The PDK used here is ASAP7 with modified .lib files: the timing, capacitance and power values were changed, while the .lef, .gds and wire RC files are unchanged. All results below are for the modified .lib, and differ from what the original PDK gives.

--- src/rtl/branch_resolve.sv ---
// Execute-stage branch resolution with a bimodal (2-bit counter) predictor and a one-deep result register.
// Optional statistics counters are enabled by defining BRANCH_RESOLVE_STATS_EN.
module branch_resolve #(
    parameter int         XLEN        = 32,
    parameter int         BHT_ENTRIES = 64,
    parameter logic [1:0] CTR_INIT    = 2'b01,
    parameter int         STAT_W      = 32
) (
    input  logic              clk,
    input  logic              rst,
    input  logic [XLEN-1:0]   pred_pc,
    output logic              pred_taken,
    input  logic              ex_valid,
    output logic              ex_ready,
    input  logic [2:0]        ex_funct3,
    input  logic [XLEN-1:0]   ex_rs1,
    input  logic [XLEN-1:0]   ex_rs2,
    input  logic [XLEN-1:0]   ex_pc,
    input  logic [XLEN-1:0]   ex_imm,
    input  logic              ex_pred_taken,
    input  logic              flush,
    output logic              res_valid,
    input  logic              res_ready,
    output logic              res_taken,
    output logic [XLEN-1:0]   res_target,
    output logic [XLEN-1:0]   res_redirect,
    output logic              res_mispredict,
    output logic [STAT_W-1:0] stat_branches,
    output logic [STAT_W-1:0] stat_mispred
);
    localparam int IDX_W = $clog2(BHT_ENTRIES);

    logic [1:0]      bht_q [BHT_ENTRIES];
    logic [1:0]      bht_d [BHT_ENTRIES];
    logic            res_valid_q, res_valid_d;
    logic            res_taken_q, res_taken_d;
    logic [XLEN-1:0] res_target_q, res_target_d;
    logic [XLEN-1:0] res_redirect_q, res_redirect_d;
    logic            res_mispredict_q, res_mispredict_d;

    logic             accept;
    logic             legal;
    logic             taken_c;
    logic             mispredict_c;
    logic [XLEN-1:0]  target_c;
    logic [XLEN-1:0]  redirect_c;
    logic [IDX_W-1:0] ex_idx;
    logic [1:0]       ctr_old;

    // Only the word-index bits of the fetch PC select a BHT entry.
    logic unused_pred_bits;
    assign unused_pred_bits = ^{pred_pc[XLEN-1:IDX_W+2], pred_pc[1:0]};

    assign pred_taken = bht_q[pred_pc[IDX_W+1:2]][1];
    assign ex_ready   = !res_valid_q || res_ready;
    assign accept     = ex_valid && ex_ready && !flush;

    always_comb begin
        legal   = 1'b1;
        taken_c = 1'b0;
        case (ex_funct3)
            3'b000:  taken_c = (ex_rs1 == ex_rs2);
            3'b001:  taken_c = (ex_rs1 != ex_rs2);
            3'b100:  taken_c = ($signed(ex_rs1) <  $signed(ex_rs2));
            3'b101:  taken_c = ($signed(ex_rs1) >= $signed(ex_rs2));
            3'b110:  taken_c = (ex_rs1 <  ex_rs2);
            3'b111:  taken_c = (ex_rs1 >= ex_rs2);
            default: legal   = 1'b0;
        endcase
        target_c     = ex_pc + ex_imm;
        redirect_c   = taken_c ? target_c : ex_pc + XLEN'(4);
        mispredict_c = (taken_c != ex_pred_taken);
        ex_idx       = ex_pc[IDX_W+1:2];
        ctr_old      = bht_q[ex_idx];
    end

    always_comb begin
        bht_d = bht_q;
        if (accept && legal) begin
            if (taken_c && ctr_old != 2'b11)
                bht_d[ex_idx] = ctr_old + 2'b01;
            else if (!taken_c && ctr_old != 2'b00)
                bht_d[ex_idx] = ctr_old - 2'b01;
        end
    end

    always_comb begin
        res_valid_d      = res_valid_q;
        res_taken_d      = res_taken_q;
        res_target_d     = res_target_q;
        res_redirect_d   = res_redirect_q;
        res_mispredict_d = res_mispredict_q;
        if (flush) begin
            res_valid_d = 1'b0;
        end else if (accept) begin
            res_valid_d      = 1'b1;
            res_taken_d      = taken_c;
            res_target_d     = target_c;
            res_redirect_d   = redirect_c;
            res_mispredict_d = mispredict_c;
        end else if (res_ready) begin
            res_valid_d = 1'b0;
        end
    end

    always_ff @(posedge clk) begin
        if (rst) begin
            for (int i = 0; i < BHT_ENTRIES; i++) bht_q[i] <= CTR_INIT;
            res_valid_q      <= 1'b0;
            res_taken_q      <= 1'b0;
            res_target_q     <= '0;
            res_redirect_q   <= '0;
            res_mispredict_q <= 1'b0;
        end else begin
            bht_q            <= bht_d;
            res_valid_q      <= res_valid_d;
            res_taken_q      <= res_taken_d;
            res_target_q     <= res_target_d;
            res_redirect_q   <= res_redirect_d;
            res_mispredict_q <= res_mispredict_d;
        end
    end

    assign res_valid      = res_valid_q;
    assign res_taken      = res_taken_q;
    assign res_target     = res_target_q;
    assign res_redirect   = res_redirect_q;
    assign res_mispredict = res_mispredict_q;

`ifdef BRANCH_RESOLVE_STATS_EN
    logic [STAT_W-1:0] stat_branches_q, stat_branches_d;
    logic [STAT_W-1:0] stat_mispred_q, stat_mispred_d;

    // Illegal encodings are resolved but deliberately left out of the counts.
    always_comb begin
        stat_branches_d = stat_branches_q;
        stat_mispred_d  = stat_mispred_q;
        if (accept && legal) begin
            if (stat_branches_q != '1)
                stat_branches_d = stat_branches_q + STAT_W'(1);
            if (mispredict_c && stat_mispred_q != '1)
                stat_mispred_d = stat_mispred_q + STAT_W'(1);
        end
    end

    always_ff @(posedge clk) begin
        if (rst) begin
            stat_branches_q <= '0;
            stat_mispred_q  <= '0;
        end else begin
            stat_branches_q <= stat_branches_d;
            stat_mispred_q  <= stat_mispred_d;
        end
    end

    assign stat_branches = stat_branches_q;
    assign stat_mispred  = stat_mispred_q;
`else
    assign stat_branches = '0;
    assign stat_mispred  = '0;
`endif

endmodule

--- config.mk ---
export PLATFORM = asap7
export DESIGN_NAME = branch_resolve
export DESIGN_NICKNAME = d
export VERILOG_FILES = /design/src/rtl/branch_resolve.sv
export SDC_FILE = /design/constraint.sdc
export NUM_CORES = 1
export LEC_CHECK = 0
export BUFFER_PORTS_ARGS = -buffer_cell BUFx2_ASAP7_75t_R
export CORE_AREA = 2 2 25.9 26.1
export CORNER = TC
export DETAILED_ROUTE_END_ITERATION = 8
export DIE_AREA = 0 0 27.9 28.1
export SLEW_MARGIN = 25
export SYNTH_ARGS = -nofsm -noshare
export SYNTH_HDL_FRONTEND = slang
export SYNTH_SLANG_ARGS = --single-unit
export TC_NLDM_LIB_FILES = /design/modified/asap7sc7p5t_AO_RVT_TT_nldm_211120.lib /design/modified/asap7sc7p5t_INVBUF_RVT_TT_nldm_220122.lib /design/modified/asap7sc7p5t_OA_RVT_TT_nldm_211120.lib /design/modified/asap7sc7p5t_SIMPLE_RVT_TT_nldm_211120.lib /design/modified/asap7sc7p5t_SEQ_RVT_TT_nldm_220123.lib
--- constraint.sdc ---
# times in ps, capacitances in fF
create_clock -name clk -period 1270 [get_ports clk]
set_input_delay 190.5 -clock clk [delete_from_list [all_inputs] [get_ports clk]]
set_output_delay 190.5 -clock clk [all_outputs]
set_load 2 [all_outputs]
--- asap7_excerpts/config.mk ---
# Some lines of asap7/config.mk
# The design's config.mk overrides what is set with ?=.
export DONT_USE_CELLS          = *x1p*_ASAP7* *xp*_ASAP7*
export DONT_USE_CELLS          += SDF* ICG*
export IO_PLACER_H             ?= M4
export IO_PLACER_V             ?= M5
export MIN_ROUTING_LAYER       ?= M2
export MIN_CLK_ROUTING_LAYER   ?= M4
export MAX_ROUTING_LAYER       ?= M7
--- asap7_excerpts/tech.lef ---
# Some lines of asap7/lef/asap7_tech_1x_201209.lef
LAYER M2
  TYPE ROUTING ;
  DIRECTION HORIZONTAL ;
  WIDTH 0.018 ;
  PITCH 0.045 0.036 ;
END M2
LAYER M3
  TYPE ROUTING ;
  DIRECTION VERTICAL ;
  PITCH 0.036 ;
  WIDTH 0.018 ;
END M3
LAYER M4
  TYPE ROUTING ;
  DIRECTION HORIZONTAL ;
  PITCH 0.048 ;
  WIDTH 0.024 ;
END M4
LAYER M5
  TYPE ROUTING ;
  DIRECTION VERTICAL ;
  PITCH 0.048 ;
  WIDTH 0.024 ;
END M5
LAYER M6
  TYPE ROUTING ;
  DIRECTION HORIZONTAL ;
  PITCH 0.064 ;
  WIDTH 0.032 ;
END M6
LAYER M7
  TYPE ROUTING ;
  DIRECTION VERTICAL ;
  PITCH 0.064 ;
  WIDTH 0.032 ;
  TYPE ROUTING ;
  DIRECTION VERTICAL ;
END M7
# Some lines of asap7/lef/asap7sc7p5t_28_R_1x_220121a.lef
SITE asap7sc7p5t
  CLASS CORE ;
  SIZE 0.054 BY 0.270 ;
END asap7sc7p5t
--- asap7_excerpts/setRC.tcl ---
# Some lines of asap7/setRC.tcl
# Resistance in kohm and capacitance in fF, per um of wire. Final timing uses extracted values instead.
set_layer_rc -layer M2 -resistance 4.62311E-02 -capacitance 1.84542E-01
set_layer_rc -layer M3 -resistance 3.63251E-02 -capacitance 1.53955E-01
set_layer_rc -layer M4 -resistance 2.03083E-02 -capacitance 1.89434E-01
set_layer_rc -layer M5 -resistance 1.93005E-02 -capacitance 1.71593E-01
set_layer_rc -layer M6 -resistance 1.18619E-02 -capacitance 1.76146E-01
set_layer_rc -layer M7 -resistance 1.25311E-02 -capacitance 1.47030E-01
set_wire_rc -signal -resistance 3.23151E-02 -capacitance 1.73323E-01
set_wire_rc -clock -resistance 5.13971E-02 -capacitance 1.44549E-01
--- asap7_excerpts/modified/cells.lib ---
/* modified .lib (not the original values) */
/* Excerpt of the modified library that the flow read. It holds, for a selection of cell families,
   the type with the most total area after synthesis of the first run. Some cells of the worst setup
   path after layout of the first run are included. Delay tables are given for some arcs of that
   path, cut to the rows and columns near its slews and loads. Where several tables fit an arc's
   edges, the slowest sets its delay; tables that set no delay on this path are left out. The other
   tables are samples, cut to their first index points. All files have the units and conditions of
   the first. Everything else is left out. */
/* /design/modified/asap7sc7p5t_AO_RVT_TT_nldm_211120.lib (modified) */
library (asap7sc7p5t_AO_RVT_TT_nldm_211120) {
  delay_model : table_lookup;
  capacitive_load_unit (1,ff);
  leakage_power_unit : "1pW";
  time_unit : "1ps";
  voltage_unit : "1V";
  nom_voltage : 0.7;
  lu_table_template (delay_template_7x7_x1) {
    variable_1 : input_net_transition;
    variable_2 : total_output_net_capacitance;
  }
  cell (AO21x1_ASAP7_75t_R) {
    area : 0.08748;
    leakage_power () {
      value : 53.3865;
    }
    pin (Y) {
      direction : output;
      function : "(A1 * A2) + (B)";
      timing () {
        related_pin : "B";
        timing_sense : positive_unate;
        timing_type : combinational;
        when : "(!A1 * A2)";
        cell_rise (delay_template_7x7_x1) {
          index_1 ("5, 10, 20");
          index_2 ("1.44, 2.88");
          values ( \
            "16.331, 21.9942", \
            "18.0471, 23.7239", \
            "20.9356, 26.6239" \
          );
        }
      }
    }
    pin (A1) {
      direction : input;
      capacitance : 0.739513;
    }
    pin (A2) {
      direction : input;
      capacitance : 0.758127;
    }
    pin (B) {
      direction : input;
      capacitance : 0.75908;
    }
  }
}
/* /design/modified/asap7sc7p5t_INVBUF_RVT_TT_nldm_220122.lib (modified) */
library (asap7sc7p5t_INVBUF_RVT_TT_nldm_211120) {
  lu_table_template (delay_template_7x7_x1) {
    variable_1 : input_net_transition;
    variable_2 : total_output_net_capacitance;
  }
  power_lut_template (power_template_7x7_x1) {
    variable_1 : input_transition_time;
    variable_2 : total_output_net_capacitance;
  }
  cell (BUFx2_ASAP7_75t_R) {
    area : 0.0729;
    leakage_power () {
      value : 83.2199;
    }
    pin (Y) {
      direction : output;
      function : "A";
      timing () {
        related_pin : "A";
        timing_sense : positive_unate;
        timing_type : combinational;
        cell_rise (delay_template_7x7_x1) {
          index_1 ("5, 10");
          index_2 ("23.04, 46.08, 92.16");
          values ( \
            "51.2172, 89.5238, 166.055", \
            "52.6833, 90.9947, 167.526" \
          );
        }
      }
      internal_power () {
        related_pin : "A";
        rise_power (power_template_7x7_x1) {
          index_1 ("5, 10");
          index_2 ("1.44, 2.88, 5.76");
          values ( \
            "0.187696, 0.196672, 0.204778", \
            "0.18376, 0.191991, 0.201169" \
          );
        }
      }
    }
    pin (A) {
      direction : input;
      capacitance : 0.577021;
    }
  }
  cell (INVx1_ASAP7_75t_R) {
    area : 0.04374;
    leakage_power () {
      value : 31.7185;
    }
    pin (Y) {
      direction : output;
      function : "!A";
      timing () {
        related_pin : "A";
        timing_sense : negative_unate;
        timing_type : combinational;
        cell_fall (delay_template_7x7_x1) {
          index_1 ("160, 320");
          index_2 ("5.76, 11.52, 23.04");
          values ( \
            "43.3352, 62.6479, 91.4539", \
            "58.0232, 84.781, 124.051" \
          );
        }
      }
    }
    pin (A) {
      direction : input;
      capacitance : 0.657124;
    }
  }
}
/* /design/modified/asap7sc7p5t_OA_RVT_TT_nldm_211120.lib (modified) */
library (asap7sc7p5t_OA_RVT_TT_nldm_211120) {
  lu_table_template (delay_template_7x7_x1) {
    variable_1 : input_net_transition;
    variable_2 : total_output_net_capacitance;
  }
  cell (OA211x2_ASAP7_75t_R) {
    area : 0.11664;
    leakage_power () {
      value : 64.9629;
    }
    pin (Y) {
      direction : output;
      function : "(A1 * B * C) + (A2 * B * C)";
    }
    pin (A1) {
      direction : input;
      capacitance : 0.497854;
    }
    pin (A2) {
      direction : input;
      capacitance : 0.527246;
    }
    pin (B) {
      direction : input;
      capacitance : 0.401688;
    }
    pin (C) {
      direction : input;
      capacitance : 0.412543;
    }
  }
  cell (OAI22x1_ASAP7_75t_R) {
    area : 0.1458;
    pin (Y) {
      direction : output;
      function : "(!A1 * !A2) + (!B1 * !B2)";
      timing () {
        related_pin : "A2";
        timing_sense : negative_unate;
        timing_type : combinational;
        when : "(!A1 * B1 * !B2)";
        cell_rise (delay_template_7x7_x1) {
          index_1 ("80, 160");
          index_2 ("0.72, 1.44");
          values ( \
            "21.0653, 25.7644", \
            "27.9913, 34.2003" \
          );
        }
      }
    }
    pin (A1) {
      direction : input;
      capacitance : 1.09168;
    }
    pin (A2) {
      direction : input;
      capacitance : 1.23236;
    }
    pin (B1) {
      direction : input;
      capacitance : 0.998323;
    }
    pin (B2) {
      direction : input;
      capacitance : 1.14423;
    }
  }
}
/* /design/modified/asap7sc7p5t_SIMPLE_RVT_TT_nldm_211120.lib (modified) */
library (asap7sc7p5t_SIMPLE_RVT_TT_nldm_211120) {
  lu_table_template (delay_template_7x7_x1) {
    variable_1 : input_net_transition;
    variable_2 : total_output_net_capacitance;
  }
  power_lut_template (power_template_7x7_x1) {
    variable_1 : input_transition_time;
    variable_2 : total_output_net_capacitance;
  }
  cell (AND2x2_ASAP7_75t_R) {
    area : 0.08748;
    leakage_power () {
      value : 98.8588;
    }
    pin (Y) {
      direction : output;
      function : "(A * B)";
    }
    pin (A) {
      direction : input;
      capacitance : 0.478493;
    }
    pin (B) {
      direction : input;
      capacitance : 0.521059;
    }
  }
  cell (AND4x1_ASAP7_75t_R) {
    area : 0.10206;
    pin (Y) {
      direction : output;
      function : "(A * B * C * D)";
      timing () {
        related_pin : "A";
        timing_sense : positive_unate;
        timing_type : combinational;
        cell_rise (delay_template_7x7_x1) {
          index_1 ("20, 40");
          index_2 ("5.76, 11.52");
          values ( \
            "62.6461, 89.7211", \
            "68.8461, 95.9557" \
          );
        }
      }
    }
    pin (A) {
      direction : input;
      capacitance : 0.588674;
    }
    pin (B) {
      direction : input;
      capacitance : 0.546996;
    }
    pin (C) {
      direction : input;
      capacitance : 0.543811;
    }
    pin (D) {
      direction : input;
      capacitance : 0.562101;
    }
  }
  cell (MAJx2_ASAP7_75t_R) {
    area : 0.13122;
    leakage_power () {
      value : 108.153;
    }
    pin (Y) {
      direction : output;
      function : "(A * B) + (A * C) + (B * C)";
      timing () {
        related_pin : "A";
        timing_sense : positive_unate;
        timing_type : combinational;
        cell_rise (delay_template_7x7_x1) {
          index_1 ("5, 10");
          index_2 ("1.44, 2.88, 5.76");
          values ( \
            "18.7536, 22.0814, 27.7316", \
            "20.0302, 23.3513, 29.0013" \
          );
        }
      }
    }
    pin (A) {
      direction : input;
      capacitance : 0.633475;
    }
    pin (B) {
      direction : input;
      capacitance : 1.19537;
    }
    pin (C) {
      direction : input;
      capacitance : 1.01655;
    }
  }
  cell (NAND2x1_ASAP7_75t_R) {
    area : 0.08748;
    leakage_power () {
      value : 44.7054;
    }
    pin (Y) {
      direction : output;
      function : "(!A) + (!B)";
      timing () {
        related_pin : "A";
        timing_sense : negative_unate;
        timing_type : combinational;
        cell_rise (delay_template_7x7_x1) {
          index_1 ("5, 10, 20");
          index_2 ("0.72, 1.44, 2.88");
          values ( \
            "8.40545, 10.8065, 15.4895", \
            "9.79493, 12.2747, 16.9421", \
            "12.7581, 15.1911, 19.9164" \
          );
        }
      }
      internal_power () {
        related_pin : "B";
        rise_power (power_template_7x7_x1) {
          index_1 ("5, 10");
          index_2 ("0.72, 1.44");
          values ( \
            "0.205529, 0.213704", \
            "0.197443, 0.203849" \
          );
        }
      }
    }
    pin (A) {
      direction : input;
      capacitance : 1.20802;
    }
    pin (B) {
      direction : input;
      capacitance : 1.2082;
    }
  }
  cell (NOR2x1_ASAP7_75t_R) {
    area : 0.08748;
    leakage_power () {
      value : 59.9058;
    }
    pin (Y) {
      direction : output;
      function : "(!A * !B)";
      timing () {
        related_pin : "A";
        timing_sense : negative_unate;
        timing_type : combinational;
        cell_rise (delay_template_7x7_x1) {
          index_1 ("5, 10, 20");
          index_2 ("0.72, 1.44");
          values ( \
            "6.45732, 8.40936", \
            "7.50346, 9.4709", \
            "9.16443, 11.3537" \
          );
        }
      }
    }
    pin (A) {
      direction : input;
      capacitance : 1.33181;
    }
    pin (B) {
      direction : input;
      capacitance : 1.35285;
    }
  }
  cell (OR2x2_ASAP7_75t_R) {
    area : 0.08748;
    pin (Y) {
      direction : output;
      function : "(A) + (B)";
      timing () {
        related_pin : "A";
        timing_sense : positive_unate;
        timing_type : combinational;
        cell_rise (delay_template_7x7_x1) {
          index_1 ("40, 80, 160");
          index_2 ("1.44, 2.88, 5.76, 11.52, 23.04, 46.08, 92.16");
          values ( \
            "29.2436, 32.5933, 38.5786, 49.9988, 72.4636, 117.231, 206.616", \
            "37.2934, 40.7585, 46.7969, 58.2488, 80.7522, 125.557, 214.932", \
            "48.3361, 52.0906, 58.3212, 69.7434, 92.2096, 137.345, 226.424" \
          );
        }
      }
    }
    pin (A) {
      direction : input;
      capacitance : 0.668866;
    }
    pin (B) {
      direction : input;
      capacitance : 0.687408;
    }
  }
  cell (OR3x1_ASAP7_75t_R) {
    area : 0.08748;
    leakage_power () {
      value : 70.1384;
    }
    pin (Y) {
      direction : output;
      function : "(A) + (B) + (C)";
    }
    pin (A) {
      direction : input;
      capacitance : 0.780792;
    }
    pin (B) {
      direction : input;
      capacitance : 0.730042;
    }
    pin (C) {
      direction : input;
      capacitance : 0.730419;
    }
  }
  cell (TIELOx1_ASAP7_75t_R) {
    area : 0.04374;
    leakage_power () {
      value : 1.19202;
    }
    pin (L) {
      direction : output;
      function : "0";
    }
  }
  cell (XNOR2x2_ASAP7_75t_R) {
    area : 0.16038;
    leakage_power () {
      value : 125.365;
    }
    pin (Y) {
      direction : output;
      function : "(A * B) + (!A * !B)";
      timing () {
        related_pin : "A";
        timing_sense : positive_unate;
        timing_type : combinational;
        when : "B";
        cell_rise (delay_template_7x7_x1) {
          index_1 ("5, 10");
          index_2 ("1.44, 2.88");
          values ( \
            "18.0987, 21.1532", \
            "19.053, 22.107" \
          );
        }
      }
    }
    pin (A) {
      direction : input;
      capacitance : 1.36172;
    }
    pin (B) {
      direction : input;
      capacitance : 1.31649;
    }
  }
}
/* /design/modified/asap7sc7p5t_SEQ_RVT_TT_nldm_220123.lib (modified) */
library (asap7sc7p5t_SEQ_RVT_TT_nldm_220123) {
  lu_table_template (delay_template_7x7) {
    variable_1 : input_net_transition;
    variable_2 : total_output_net_capacitance;
  }
  power_lut_template (passive_power_template_7x1) {
    variable_1 : input_transition_time;
  }
  cell (DFFHQNx1_ASAP7_75t_R) {
    area : 0.2916;
    leakage_power () {
      value : 165.411;
    }
    pin (QN) {
      direction : output;
      function : "IQN";
      timing () {
        related_pin : "CLK";
        timing_sense : non_unate;
        timing_type : rising_edge;
        cell_rise (delay_template_7x7) {
          index_1 ("5, 10");
          index_2 ("0.72, 1.44, 2.88");
          values ( \
            "42.6659, 47.1002, 54.3224", \
            "44.2363, 48.6756, 55.8993" \
          );
        }
      }
    }
    pin (CLK) {
      direction : input;
      capacitance : 0.526957;
      internal_power () {
        when : "(!D * !QN)";
        fall_power (passive_power_template_7x1) {
          index_1 ("5, 10");
          values ( \
            "0.883709, 0.878424" \
          );
        }
      }
    }
    pin (D) {
      direction : input;
      capacitance : 0.620292;
    }
    ff (IQN,IQNN) {
      clocked_on : "CLK";
      next_state : "!D";
    }
  }
}
# results with the modified .lib
# Cells and area after synthesis of the first run, for the excerpt's cell types

Instances and area:

| cell type        | number | total area (µm²) |
|---|---|---|
| DFFHQNx1         | 195    | 56.862 |
| BUFx2            | 214    | 15.601 |
| NAND2x1          | 165    | 14.434 |
| AO21x1           | 153    | 13.384 |
| OA211x2          | 104    | 12.131 |
| XNOR2x2          | 68     | 10.906 |
| AND2x2           | 91     | 7.961 |
| INVx1            | 169    | 7.392 |
| AND4x1           | 59     | 6.022 |
| MAJx2            | 38     | 4.986 |
| OR3x1            | 56     | 4.899 |
| NOR2x1           | 48     | 4.199 |
| OR2x2            | 41     | 3.587 |
| OAI22x1          | 24     | 3.499 |
| TIELOx1          | 1      | 0.044 |
| other types (31) | 477    | 59.895 |
| all cells        | 1903   | 225.800 |

# Slew, load and delay along the final worst setup path of the first run

Extracted parasitics: loads include the wires, and delays are computed at the effective capacitance, not at the whole load.

Path kind: input port to flip-flop
Arrival at the input port: 190.5 ps

Arc by arc:

| cell type | timing arc | edge in and out | input wire delay (ps) | slew at the input (ps) | output load (fF) | arc delay (ps) | arrival at the output (ps) |
|---|---|---|---|---|---|---|---|
| BUFx2     | A->Y       | rise->rise      | 0.1                   | 0.2                    | 43.50            | 68.6           | 259.2 |
| INVx1     | A->Y       | rise->fall      | 12.1                  | 186.4                  | 13.50            | 70.0           | 341.2 |
| OR2x2     | A->Y       | fall->fall      | 1.2                   | 91.5                   | 24.36            | 77.1           | 419.6 |
| OAI22x1   | A2->Y      | fall->rise      | 6.2                   | 95.3                   | 0.83             | 23.2           | 448.9 |
| OR4x1     | C->Y       | rise->rise      | 0.1                   | 29.8                   | 0.87             | 21.8           | 470.8 |
| AO21x1    | B->Y       | rise->rise      | 0.1                   | 11.5                   | 2.17             | 21.2           | 492.0 |
| AND4x1    | D->Y       | rise->rise      | 0.5                   | 24.8                   | 1.86             | 45.3           | 537.9 |
| AND4x1    | A->Y       | rise->rise      | 0.4                   | 29.1                   | 9.49             | 82.1           | 620.4 |
| OR2x2     | A->Y       | rise->rise      | 1.4                   | 109.5                  | 1.15             | 40.6           | 662.4 |
| AND2x2    | B->Y       | rise->rise      | 0.0                   | 12.5                   | 6.77             | 39.2           | 701.7 |
| OR2x2     | A->Y       | rise->rise      | 0.5                   | 41.9                   | 34.48            | 92.3           | 794.5 |
| AND4x1    | C->Y       | rise->rise      | 6.3                   | 163.5                  | 2.12             | 66.0           | 866.9 |
| OA21x2    | A1->Y      | rise->rise      | 0.1                   | 34.2                   | 0.93             | 24.2           | 891.2 |

Arrival time: 891.3 ps
Required time: 1323.1 ps
Path slack: 431.9 ps

# results with the modified .lib
==> implementation parameters, run 1 <==
Parameter                              Value

Place
  Placed wire-length estimate after detailed placement ... 4.64 mm
  Number of port buffers ... 211
  Placer congestion estimate ... 0.598
  Placed cell area ... 235 µm²
  Placed Cells ... 2156

Final layout
  Final net count ... 2176
  Area added between synthesis and finish ... 8.26%
  Antenna fix cells ... 0
  Post-route design area ... 244 µm²
  Fraction of layout cells with a size suffix above 1 ... 0.390
  Filler Cell Count ... 2856
  Multi-input combinational cell area ... 146 µm²
  Area taken by flip-flops and latches ... 56.9 µm²
  Filler-free cell count of the finished design ... 2194

Clocking
  Number of hold buffers added after cts ... 0
  Skew-Pair Late Insertion Delay ... 73 ps
  CTS Root Buffer Type ... BUFx8_ASAP7_75t_R
  Worst-case clock buffer depth ... 2
  Clock tree from TritonCTS ... built
  Inserted Clock Buffers ... 17
  Sinks on the clock net ... 195
  Post-CTS sizing ... 0
  Clock Pin Slew Worst Setup and Hold Paths ... 12 ps
  Post-CTS Repair Setup Buffers ... 0
  H-tree levels ... 4

Yosys
  Most frequent cell after synthesis ... BUFx2_ASAP7_75t_R
  Most used standard cells in the synthesized netlist ... 214 x BUFx2_ASAP7_75t_R, 195 x DFFHQNx1_ASAP7_75t_R, 169 x INVx1_ASAP7_75t_R
  Yosys reg bits ... 195
  Number of synthesis warnings ... 1
  Gate Count Post-Synth ... 1903
  Ranking of synthesized cells by area ... DFFHQNx1_ASAP7_75t_R 25%, BUFx2_ASAP7_75t_R 6.9%, NAND2x1_ASAP7_75t_R 6.4%
  Post-synth top area cell ... DFFHQNx1_ASAP7_75t_R
  Distinct cells, synth ... 46
  Area fraction of the dominant cell type after synthesis ... 0.252
  Async set or reset register ratio after synthesis ... 0
  Syn avg cell area ... 0.119 µm²
  Most used flip-flop cell after synthesis ... DFFHQNx1_ASAP7_75t_R
  Cell area after synthesis ... 226 µm²
  Sequential fraction of the synthesis area ... 0.252

Floorplanning
  Initial cell density of the core ... 0.399
  Standard-cell row count ... 88
  Die width ... 27.9 µm
  Die H ... 28.1 µm
  Placeable core region ... 566 µm²
  Top-Level Pins ... 302
  DIE AREA ... 784 µm²

Setup path
  Critical path startpoint ... ex_pc[4]
  Capturing element type of the critical path ... flop
  Critical path data required time ... 1323 ps
  Register-to-Register Setup Slack ... 705 ps
  Largest fanout on the critical path ... 41
  Cell type of the slowest stage on the worst timing path ... OR2x2_ASAP7_75t_R
  Classification of the worst setup path ... in2reg
  Data arrival, critical path ... 891 ps
  CP max stage delay ... 92 ps
  Crit start category ... input port
  Worst path cell trace ... BUFx2 > INVx1 > OR2x2 > OAI22x1 > OR4x1 > AO21x1 > AND4x1 > AND4x1 > OR2x2 > AND2x2 > OR2x2 > AND4x1 > OA21x2
  Critical register-to-register path startpoint ... bht_q[8]$_SDFFE_PP1P_

Detailed routing
  Final WL ... 6.57 mm
  Per-cell routed wire length ... 2.99 µm
  Number of detailed-routing iterations run before antenna repair ... 4
  Number of antenna-violating nets in the routed design ... 0
  Remaining design rule violation count ... 0
  Via density ... 8.32
  Initial DRC Count ... 505
  Total number of vias ... 18300

Global routing
  Maximum number of pins on one net before global-route repair ... 65
  Wire length of the first global-routing pass ... 9.56 mm
  Grt total ovfl ... 0
  Number of global-route vias before repair ... 16200
  GRT Total Usage ... 0.0980

Timing
  Clock Skew ... 7.88 ps
  Max-slew violation count ... 0
  Post-route fraction of the period consumed by the critical path ... 0.660
  Setup-failing EPs final ... 0
  Normalized max-slew margin ... 0.280
  Fin Setup TNS ... 0 ps
  Clock period minus final worst setup slack ... 838 ps
  FMAX ... 1190 MHz
  RSZ-0062 raised after global routing ... no
  Final hold violation count ... 0
  Worst Tran Pin Value ... 230 ps

Pwr
  Maximum vdd ir drop ... 1240 µV
  Static leakage ... 124 nW
  Power Density ... 2900 nW/µm²

Worst hold path
  Min-Delay Path Class ... reg2reg
  Hold Path Origin ... res_target[31]$_SDFFE_PP0P_

Flow run
  MaxCap Viol Count ... 0

Outcome
  Result of the run ... finished, final reports clean
-- where the power goes --
| part | switching, mW | internal, mW |
|---|---|---|
| Combinational | 0.0942 | 0.0977 |
| Sequential | 0.00332 | 0.294 |
| Clock | 0.0840 | 0.135 |
| Total | 0.181 | 0.526 |
-- flip-flops by register name, indices dropped and copies added, names as in the netlist --
name,count
res_redirect,32
res_taken,1
res_mispredict,1
res_valid,1
res_target,32
bht_q,128
-- cells by family (layout without fill, tap and decap cells) --
kind of cell | count (synthesis) | in the layout | share of synthesized area
AO/OA/AOI/OAI | 547 | 547 | 0.280
XOR/XNOR | 117 | 117 | 0.0832
adder cells (fa/ha/maj) | 39 | 39 | 0.0230
buffers and inverters | 385 | 437 | 0.103
flip-flops | 195 | 195 | 0.252
other | 1 | 64 | 0.000194
AND/OR/NAND/NOR | 619 | 619 | 0.259
-- stage by stage --
step | util | hold WS, ps | worst slack (ps) | power (mW)
6_report | 0.432 | 51.2 | 432 | 0.708
5_1_grt | 0.432 | 52.5 | 435 | 0.720
4_1_cts | 0.430 | 51.5 | 437 | 0.705
3_5_place_dp | 0.416 | 51.4 | 364 | 0.492
3_3_place_gp | 0.414 | 50.9 | 367 | 0.490
2_1_floorplan | - | 49.7 | 601 | 0.464
-- cells in the final DEF, fill, tap and decap left out, types with 15 or more instances in the layout --
cell type | synthesis | layout
OA21x2_ASAP7_75t_R | 95 | 95
XOR2x2_ASAP7_75t_R | 48 | 48
DFFHQNx1_ASAP7_75t_R | 195 | 195
OR4x1_ASAP7_75t_R | 15 | 15
TIELOx1_ASAP7_75t_R | 1 | 64
AOI21x1_ASAP7_75t_R | 25 | 25
OR2x2_ASAP7_75t_R | 41 | 41
OAI22x1_ASAP7_75t_R | 24 | 24
INVx1_ASAP7_75t_R | 169 | 168
AND2x2_ASAP7_75t_R | 91 | 91
MAJx2_ASAP7_75t_R | 38 | 38
AOI211x1_ASAP7_75t_R | 39 | 39
NAND2x1_ASAP7_75t_R | 165 | 165
OAI21x1_ASAP7_75t_R | 36 | 36
BUFx16f_ASAP7_75t_R | 0 | 17
AND4x1_ASAP7_75t_R | 59 | 59
OR5x1_ASAP7_75t_R | 42 | 42
AO22x1_ASAP7_75t_R | 19 | 19
XNOR2x2_ASAP7_75t_R | 68 | 68
OA211x2_ASAP7_75t_R | 104 | 104
AO221x1_ASAP7_75t_R | 19 | 19
BUFx2_ASAP7_75t_R | 214 | 213
AND3x1_ASAP7_75t_R | 71 | 71
NOR2x1_ASAP7_75t_R | 48 | 48
OR3x1_ASAP7_75t_R | 56 | 56
AO21x1_ASAP7_75t_R | 153 | 153
-- layout make-up --
| type | instances | area share |
|---|---|---|
| clock inverters | 3 | 0.00113 |
| inverters | 169 | 0.0304 |
| tie cells | 64 | 0.0115 |
| flip-flops and latches | 195 | 0.233 |
| well taps | 176 | 0.0210 |
| multi-input cells | 1322 | 0.596 |
| clock buffers | 28 | 0.0307 |
| repair buffers | 237 | 0.0768 |
-- worst paths after layout --
kind,to,cells after the start
min reg2reg,res_target[31]$_SDFFE_PP0P_,1
min,res_target[31]$_SDFFE_PP0P_,1
max reg2reg,bht_q[18]$_SDFFE_PP1P_,11
max,bht_q[18]$_SDFFE_PP1P_,13
-- worst max-delay path: cells and delay by family --
family                 cells  cell delay [ps]
AO/OA/AOI/OAI              3               69
buffers and inverters      2              139
AND/OR/NAND/NOR            8              465
-- routing by layer --
metal / vias up / global-route usage / share of wire / routed length, µm
M1: 6771 / - / - / -
M2: 9963 / 0.218 / 0.38 / 2470
M3: 1268 / 0.184 / 0.45 / 2970
M4: 251 / 0.0465 / 0.12 / 802
M5: 2 / 0.0319 / 0.050 / 328
M6: 0 / 0 / 0 / 0
M7: - / 0 / 0 / 0
Note: power is estimated with default switching activity, not from simulation.
==> run 2, diff against run 1 <==
==> constraint.sdc (replaced) <==
# times in ps, capacitances in fF
create_clock -name clk -period 851 [get_ports clk]
set_input_delay 127.65 -clock clk [delete_from_list [all_inputs] [get_ports clk]]
set_output_delay 127.65 -clock clk [all_outputs]
set_load 2 [all_outputs]
# results with the modified .lib
==> run 2 against run 1 <==
Net effect:
- wire length is 0.41% higher
- final cell count increased by 0.68%
- largest power group unchanged
- clock skew is 2.3 ps higher
- register-to-register slack worse by 380 ps
- largest cell class unchanged
- clock power increased by 45%
- global-route usage about the same
==> implementation parameters, run 2 (synthesized netlist as in run 1, its figures left out) <==
Parameter                              Value

Clocking
  Worst-case clock buffer depth ... 2 (unchanged)
  Post-CTS sizing ... 0 (unchanged)
  Sinks on the clock net ... 195 (unchanged)
  Clock tree from TritonCTS ... built
  Post-CTS Repair Setup Buffers ... 0 (unchanged)
  CTS Root Buffer Type ... BUFx8_ASAP7_75t_R
  Skew-Pair Late Insertion Delay ... 74 ps (about the same)
  Inserted Clock Buffers ... 17 (unchanged)
  H-tree levels ... 4 (unchanged)
  Number of hold buffers added after cts ... 0 (unchanged)
  Clock Pin Slew Worst Setup and Hold Paths ... 13 ps (about the same)

Setup path
  Critical path data required time ... 908 ps (-416 ps)
  Data arrival, critical path ... 716 ps (-176 ps)
  Classification of the worst setup path ... in2reg
  Crit start category ... input port
  Capturing element type of the critical path ... flop
  Largest fanout on the critical path ... 27 (-34%)

Pwr
  Share of power burned in the clock network ... 0.303 (-0.006)
  Cell-internal power ... 0.776 mW (+47%)
  Switching Fraction ... 0.259 (+0.00230)
  Combinational power share ... 0.273 (+0.002)
  Sequential share of power ... 0.423 (+0.004)
  Net switching component of the power ... 0.271 mW (+49%)
  Static leakage ... 124 nW (+0.41%)
  Power Density ... 4260 nW/µm² (+47%)
  Maximum vdd ir drop ... 2060 µV (+66%)

Final layout
  Flip-flop count of the largest register after layout ... 128 (unchanged)
  Largest register by flop count ... bht_q
  Most frequent standard cell in the layout excluding fill and tap cells ... BUFx2_ASAP7_75t_R
  Final Core Density ... 0.434 (+0.00162)
  Fraction of layout cells with a size suffix above 1 ... 0.395 (+0.00450)
  Area added between synthesis and finish ... 8.67%
  Antenna fix cells ... 0 (unchanged)
  Most frequent cells in the layout ... 213 x BUFx2_ASAP7_75t_R, 195 x DFFHQNx1_ASAP7_75t_R, 168 x INVx1_ASAP7_75t_R
  Final net count ... 2191 (+0.69%)

Timing
  Fin Setup TNS ... 0 ps (unchanged)
  Max-slew violation count ... 0 (unchanged)
  Clock period minus final worst setup slack ... 659 ps
  Post-route fraction of the period consumed by the critical path ... 0.775
  RSZ-0062 raised after global routing ... no
  Clock Skew ... 10.1 ps (+2.25 ps)
  Worst Tran Pin Value ... 205 ps (-25.6 ps)
  FMAX ... 1520 MHz
  Normalized max-slew margin ... 0.360 (+0.0799)
  Setup-failing EPs final ... 0 (unchanged)
  Final hold violation count ... 0 (unchanged)

Floorplanning
  Die width ... 27.9 µm (unchanged)
  Top-Level Pins ... 302 (unchanged)
  Placeable core region ... 566 µm² (unchanged)
  Die H ... 28.1 µm (unchanged)
  Standard-cell row count ... 88 (unchanged)
  Initial cell density of the core ... 0.399 (unchanged)
  DIE AREA ... 784 µm² (unchanged)

Place
  Number of port buffers ... 211 (unchanged)
  Placer congestion estimate ... 0.589 (-1.6%)
  Placed wire-length estimate after detailed placement ... 4.78 mm (+3.1%)

Detailed routing
  Per-cell routed wire length ... 2.99 µm (-0.27%)
  Final WL ... 6.60 mm (+0.41%)
  Remaining design rule violation count ... 0 (unchanged)
  Number of antenna-violating nets in the routed design ... 0 (unchanged)
  Sum of routed wire segments on M2 ... 2.42 mm (-1.8%)
  Via density ... 8.27 (-0.59%)
  Initial DRC Count ... 449 (-11%)
  Total length of routed M4 wires ... 905 µm (+13%)
  Number of detailed-routing iterations run before antenna repair ... 6 (+2)
  Routed wl M3 ... 2.95 mm (-0.61%)
  Total number of vias ... 18300 (+0.093%)

Global routing
  Maximum number of pins on one net before global-route repair ... 65 (unchanged)
  Grt total ovfl ... 0 (unchanged)
  Number of global-route vias before repair ... 16100 (-0.59%)
  Wire length of the first global-routing pass ... 9.57 mm (+0.10%)
  GRT Total Usage ... 0.0982 (+0.000192)

Worst hold path
  Min-Delay Path Class ... reg2reg

Flow run
  MaxCap Viol Count ... 0 (unchanged)

Outcome
  Result of the run ... finished, final reports clean
[run 2: final timing paths]
check	from	to	slack (ps)	depth (start not counted)
hold reg to reg	res_target[31]$_SDFFE_PP0P_	res_target[31]$_SDFFE_PP0P_	51	1
hold / removal	res_target[31]$_SDFFE_PP0P_	res_target[31]$_SDFFE_PP0P_	51	1
setup / recovery	ex_pc[4]	bht_q[48]$_SDFFE_PP1P_	192	15
setup reg to reg	bht_q[8]$_SDFFE_PP1P_	bht_q[48]$_SDFFE_PP1P_	325	13
[run 2: layout make-up]
type | instances | area (µm²)
fillers | 2867 | 320
clock inverters | 4 | 0.350
repair buffers | 252 | 20.0
tie cells | 64 | 2.80
clock buffers | 27 | 7.16
flip-flops and latches | 195 | 56.9
multi-input cells | 1322 | 146
well taps | 176 | 5.13
inverters | 169 | 7.42
[run 2: worst max-delay path: stages]
cell and delay, ps:
BUFx2_ASAP7_75t_R 35, BUFx6f_ASAP7_75t_R 35, OR3x1_ASAP7_75t_R 77, NOR2x1_ASAP7_75t_R 15, OR4x1_ASAP7_75t_R 20, AO21x1_ASAP7_75t_R 21
AND4x1_ASAP7_75t_R 45, AND4x1_ASAP7_75t_R 61, BUFx3_ASAP7_75t_R 30, OR2x2_ASAP7_75t_R 22, AND2x2_ASAP7_75t_R 40, OR2x2_ASAP7_75t_R 51
BUFx6f_ASAP7_75t_R 32, AND4x1_ASAP7_75t_R 53, OA21x2_ASAP7_75t_R 24
[run 2: stage by stage]
step                      instance area (µm²)  power, mW  hold WS (ps)  setup slack, ps  cells
after floorplan                           229      0.693          49.7              245   1966
after global placement                    237      0.737          50.9              136   2174
after detailed placement                  237      0.738          51.5              135   2176
after CTS                                 245       1.05          51.5              209   2207
after global routing                      245       1.07          52.3              191   2209
final                                     245       1.05          51.0              192   2209
[run 2: metal layers]
layer,part of all wire,vias to the layer above,track usage
M1,-,6800,-
M5,0.048,0,0.0296
M2,0.37,9832,0.216
M7,0,-,0
M4,0.14,237,0.0526
M3,0.45,1403,0.183
M6,0,0,0
[run 2: power groups by stage]
stage	Combinational [mW]	Sequential [mW]	Clock, mW
5_1_grt	0.295	0.443	0.327
2_1_floorplan	0.240	0.454	0
3_3_place_gp	0.283	0.454	0
4_1_cts	0.284	0.444	0.319
3_5_place_dp	0.284	0.454	0
6_report	0.286	0.443	0.317
==> run 3, diff against run 2 <==
==> constraint.sdc (replaced) <==
# times in ps, capacitances in fF
create_clock -name clk -period 530 [get_ports clk]
set_input_delay 79.5 -clock clk [delete_from_list [all_inputs] [get_ports clk]]
set_output_delay 79.5 -clock clk [all_outputs]
set_load 2 [all_outputs]
# results with the modified .lib
==> run 3 against run 2 <==
Net effect:
- total power is 62% higher
- sequential power is 60% higher
- first-iteration DRC count is 20% lower
- core utilization is 2.6 points higher
==> implementation parameters, run 3 (synthesized netlist as in run 1, its figures left out) <==
Parameter                              Value

Outcome
  Result of the run ... finished, final reports clean

Timing
  Setup-failing EPs final ... 0 (unchanged)
  Normalized max-slew margin ... 0.268 (-0.0918)
  Clock Skew ... 8.38 ps (-1.75 ps)
  Post-route fraction of the period consumed by the critical path ... 0.918
  Clock period minus final worst setup slack ... 486 ps
  RSZ-0062 raised after global routing ... no
  Max-slew violation count ... 0 (unchanged)
  Worst Hold Margin ... 33.4 ps (-17.5 ps)
  Worst Tran Pin Value ... 234 ps (+29.4 ps)
  Final hold violation count ... 0 (unchanged)
  Fin Setup TNS ... 0 ps (unchanged)
  FMAX ... 2060 MHz

Detailed routing
  Number of antenna-violating nets in the routed design ... 0 (unchanged)
  Final WL ... 6.70 mm (+1.6%)
  Total number of vias ... 18800 (+3.1%)
  Remaining design rule violation count ... 0 (unchanged)
  Number of detailed-routing iterations run before antenna repair ... 5 (-1)
  Initial DRC Count ... 360 (-20%)
  Via density ... 7.99 (-3.4%)
  Per-cell routed wire length ... 2.84 µm (-4.8%)

Clocking
  Post-CTS sizing ... 0 (unchanged)
  Skew-Pair Late Insertion Delay ... 73 ps (about the same)
  Clock tree from TritonCTS ... built
  Number of hold buffers added after cts ... 0 (unchanged)
  Worst-case clock buffer depth ... 2 (unchanged)
  Clock Pin Slew Worst Setup and Hold Paths ... 13 ps (about the same)
  CTS Root Buffer Type ... BUFx8_ASAP7_75t_R
  Post-CTS Repair Setup Buffers ... 0 (unchanged)
  Sinks on the clock net ... 195 (unchanged)
  Inserted Clock Buffers ... 17 (unchanged)
  H-tree levels ... 4 (unchanged)

Flow run
  MaxCap Viol Count ... 0 (unchanged)

Global routing
  Wire length of the first global-routing pass ... 9.81 mm (+2.5%)
  Global route hottest layer ... M2
  GRT Total Usage ... 0.100 (+0.00214)
  Maximum number of pins on one net before global-route repair ... 91 (+40%)
  M4 capacity usage during global routing ... 0.0480 (-0.00460)
  Global Route M2 Usage ... 0.223 (+0.00679)
  Number of global-route vias before repair ... 16700 (+4.0%)
  Grt total ovfl ... 0 (unchanged)
  Global-route M3 utilization ... 0.190 (+0.00649)

Final layout
  Most frequent standard cell in the layout excluding fill and tap cells ... BUFx2_ASAP7_75t_R
  Antenna fix cells ... 0 (unchanged)
  Filler Cell Count ... 2942 (+2.6%)
  Post-route design area ... 260 µm² (+5.9%)
  Largest register by flop count ... bht_q
  Flip-flop count of the largest register after layout ... 128 (unchanged)
  Final net count ... 2338 (+6.7%)
  Most frequent cells in the layout ... 211 x BUFx2_ASAP7_75t_R, 195 x DFFHQNx1_ASAP7_75t_R, 168 x INVx1_ASAP7_75t_R
  Fraction of layout cells with a size suffix above 1 ... 0.436 (+0.0415)
  Area added between synthesis and finish ... 15.1%

Worst hold path
  Hold Path Cell Cnt ... 3 (+2)
  Min-Delay Path Class ... in2reg
  Sink of the worst hold path ... res_mispredict$_SDFFE_PP0P_
  Hold Path Origin ... ex_pred_taken

Pwr
  Maximum vdd ir drop ... 3130 µV (+52%)
  Static leakage ... 139 nW (+12%)
  Power Density ... 6500 nW/µm² (+52%)
  PnR Total Power ... 1.69 mW (+62%)

Setup path
  Classification of the worst setup path ... in2reg
  Register-to-Register Setup Slack ... 93 ps (-232 ps)
  Critical path data required time ... 583 ps (-324 ps)
  Capturing element type of the critical path ... flop
  Number of cell instances on the worst register-to-register path ... 14 (+1)
  Largest fanout on the critical path ... 12 (-56%)
  Data arrival, critical path ... 540 ps (-176 ps)
  Critical register-to-register path startpoint ... bht_q[121]$_SDFFE_PP0P_
  Crit start category ... input port
  R2R Path End ... bht_q[100]$_SDFFE_PP1P_

Floorplanning
  Placeable core region ... 566 µm² (unchanged)
  DIE AREA ... 784 µm² (unchanged)
  Top-Level Pins ... 302 (unchanged)
  Standard-cell row count ... 88 (unchanged)
  Initial cell density of the core ... 0.399 (unchanged)
  Die H ... 28.1 µm (unchanged)
  Die width ... 27.9 µm (unchanged)

Place
  Placed wire-length estimate after detailed placement ... 5.17 mm (+8.1%)
  Number of port buffers ... 211 (unchanged)
  Placed cell area ... 252 µm² (+6.2%)
  Placer congestion estimate ... 0.598 (+1.5%)
-- run 3: stage by stage --
stage / setup slack (ps) / cells / util
after floorplan: -9.06 / 1966 / -
after global placement: -22.8 / 2325 / 0.445
after detailed placement: -25.3 / 2325 / 0.445
after CTS: 50.2 / 2357 / 0.459
after global routing: 37.6 / 2357 / 0.459
final: 43.7 / 2357 / 0.459
-- run 3: how the worst max path moves through the flow --
| stage | start | end | slack, ps | depth (start not counted) |
|---|---|---|---|---|
| 3_5_place_dp | ex_rs1[24] | bht_q[100]$_SDFFE_PP1P_ | -25 | 16 |
| 6_report | ex_rs1[24] | bht_q[100]$_SDFFE_PP1P_ | 44 | 16 |
| 5_1_grt | ex_rs1[24] | bht_q[100]$_SDFFE_PP1P_ | 38 | 16 |
| 2_1_floorplan | ex_pc[5] | res_redirect[26]$_SDFFE_PP0P_ | -9 | 13 |
| 3_3_place_gp | ex_rs1[24] | bht_q[100]$_SDFFE_PP1P_ | -23 | 16 |
| 4_1_cts | ex_rs1[24] | bht_q[100]$_SDFFE_PP1P_ | 50 | 16 |
-- run 3: power breakdown --
group	switching [mW]	internal, mW	leakage [nW]	total, mW
logic	0.231	0.257	101	0.489
registers	0.00803	0.703	30.7	0.711
clock network	0.221	0.270	6.71	0.490
total	0.460	1.23	139	1.69
-- run 3: metal layers --
layer | vias to the layer above | wire length, µm | share of wire
M7 | - | 0 | 0
M1 | 7096 | - | -
M5 | 4 | 307 | 0.046
M2 | 10200 | 2470 | 0.37
M6 | 0 | 1 | 0.00015
M4 | 220 | 883 | 0.13
M3 | 1317 | 3040 | 0.45
-- run 3: final cells by class --
cell class / instances / area (µm²) / area share
Tap cell: 176 / 5.13 / 0.0197
Clock inverter: 13 / 2.19 / 0.00842
Multi-Input combinational cell: 1322 / 146 / 0.562
Tie cell: 64 / 2.80 / 0.0108
Timing Repair Buffer: 399 / 33.7 / 0.130
Inverter: 169 / 7.42 / 0.0286
Clock buffer: 19 / 5.82 / 0.0224
Sequential cell: 195 / 56.9 / 0.219
-- run 3: worst max-delay path, stage by stage --
cell and delay (ps):
BUFx2_ASAP7_75t_R 19, XNOR2x2_ASAP7_75t_R 26, AND4x1_ASAP7_75t_R 35, AND3x1_ASAP7_75t_R 35
AND3x1_ASAP7_75t_R 37, AND4x1_ASAP7_75t_R 43, XNOR2x2_ASAP7_75t_R 30, OR3x1_ASAP7_75t_R 30
OA211x2_ASAP7_75t_R 40, AND2x2_ASAP7_75t_R 32, BUFx6f_ASAP7_75t_R 18, OA211x2_ASAP7_75t_R 32
BUFx6f_ASAP7_75t_R 21, BUFx3_ASAP7_75t_R 21, AND3x1_ASAP7_75t_R 21, OAI21x1_ASAP7_75t_R 12
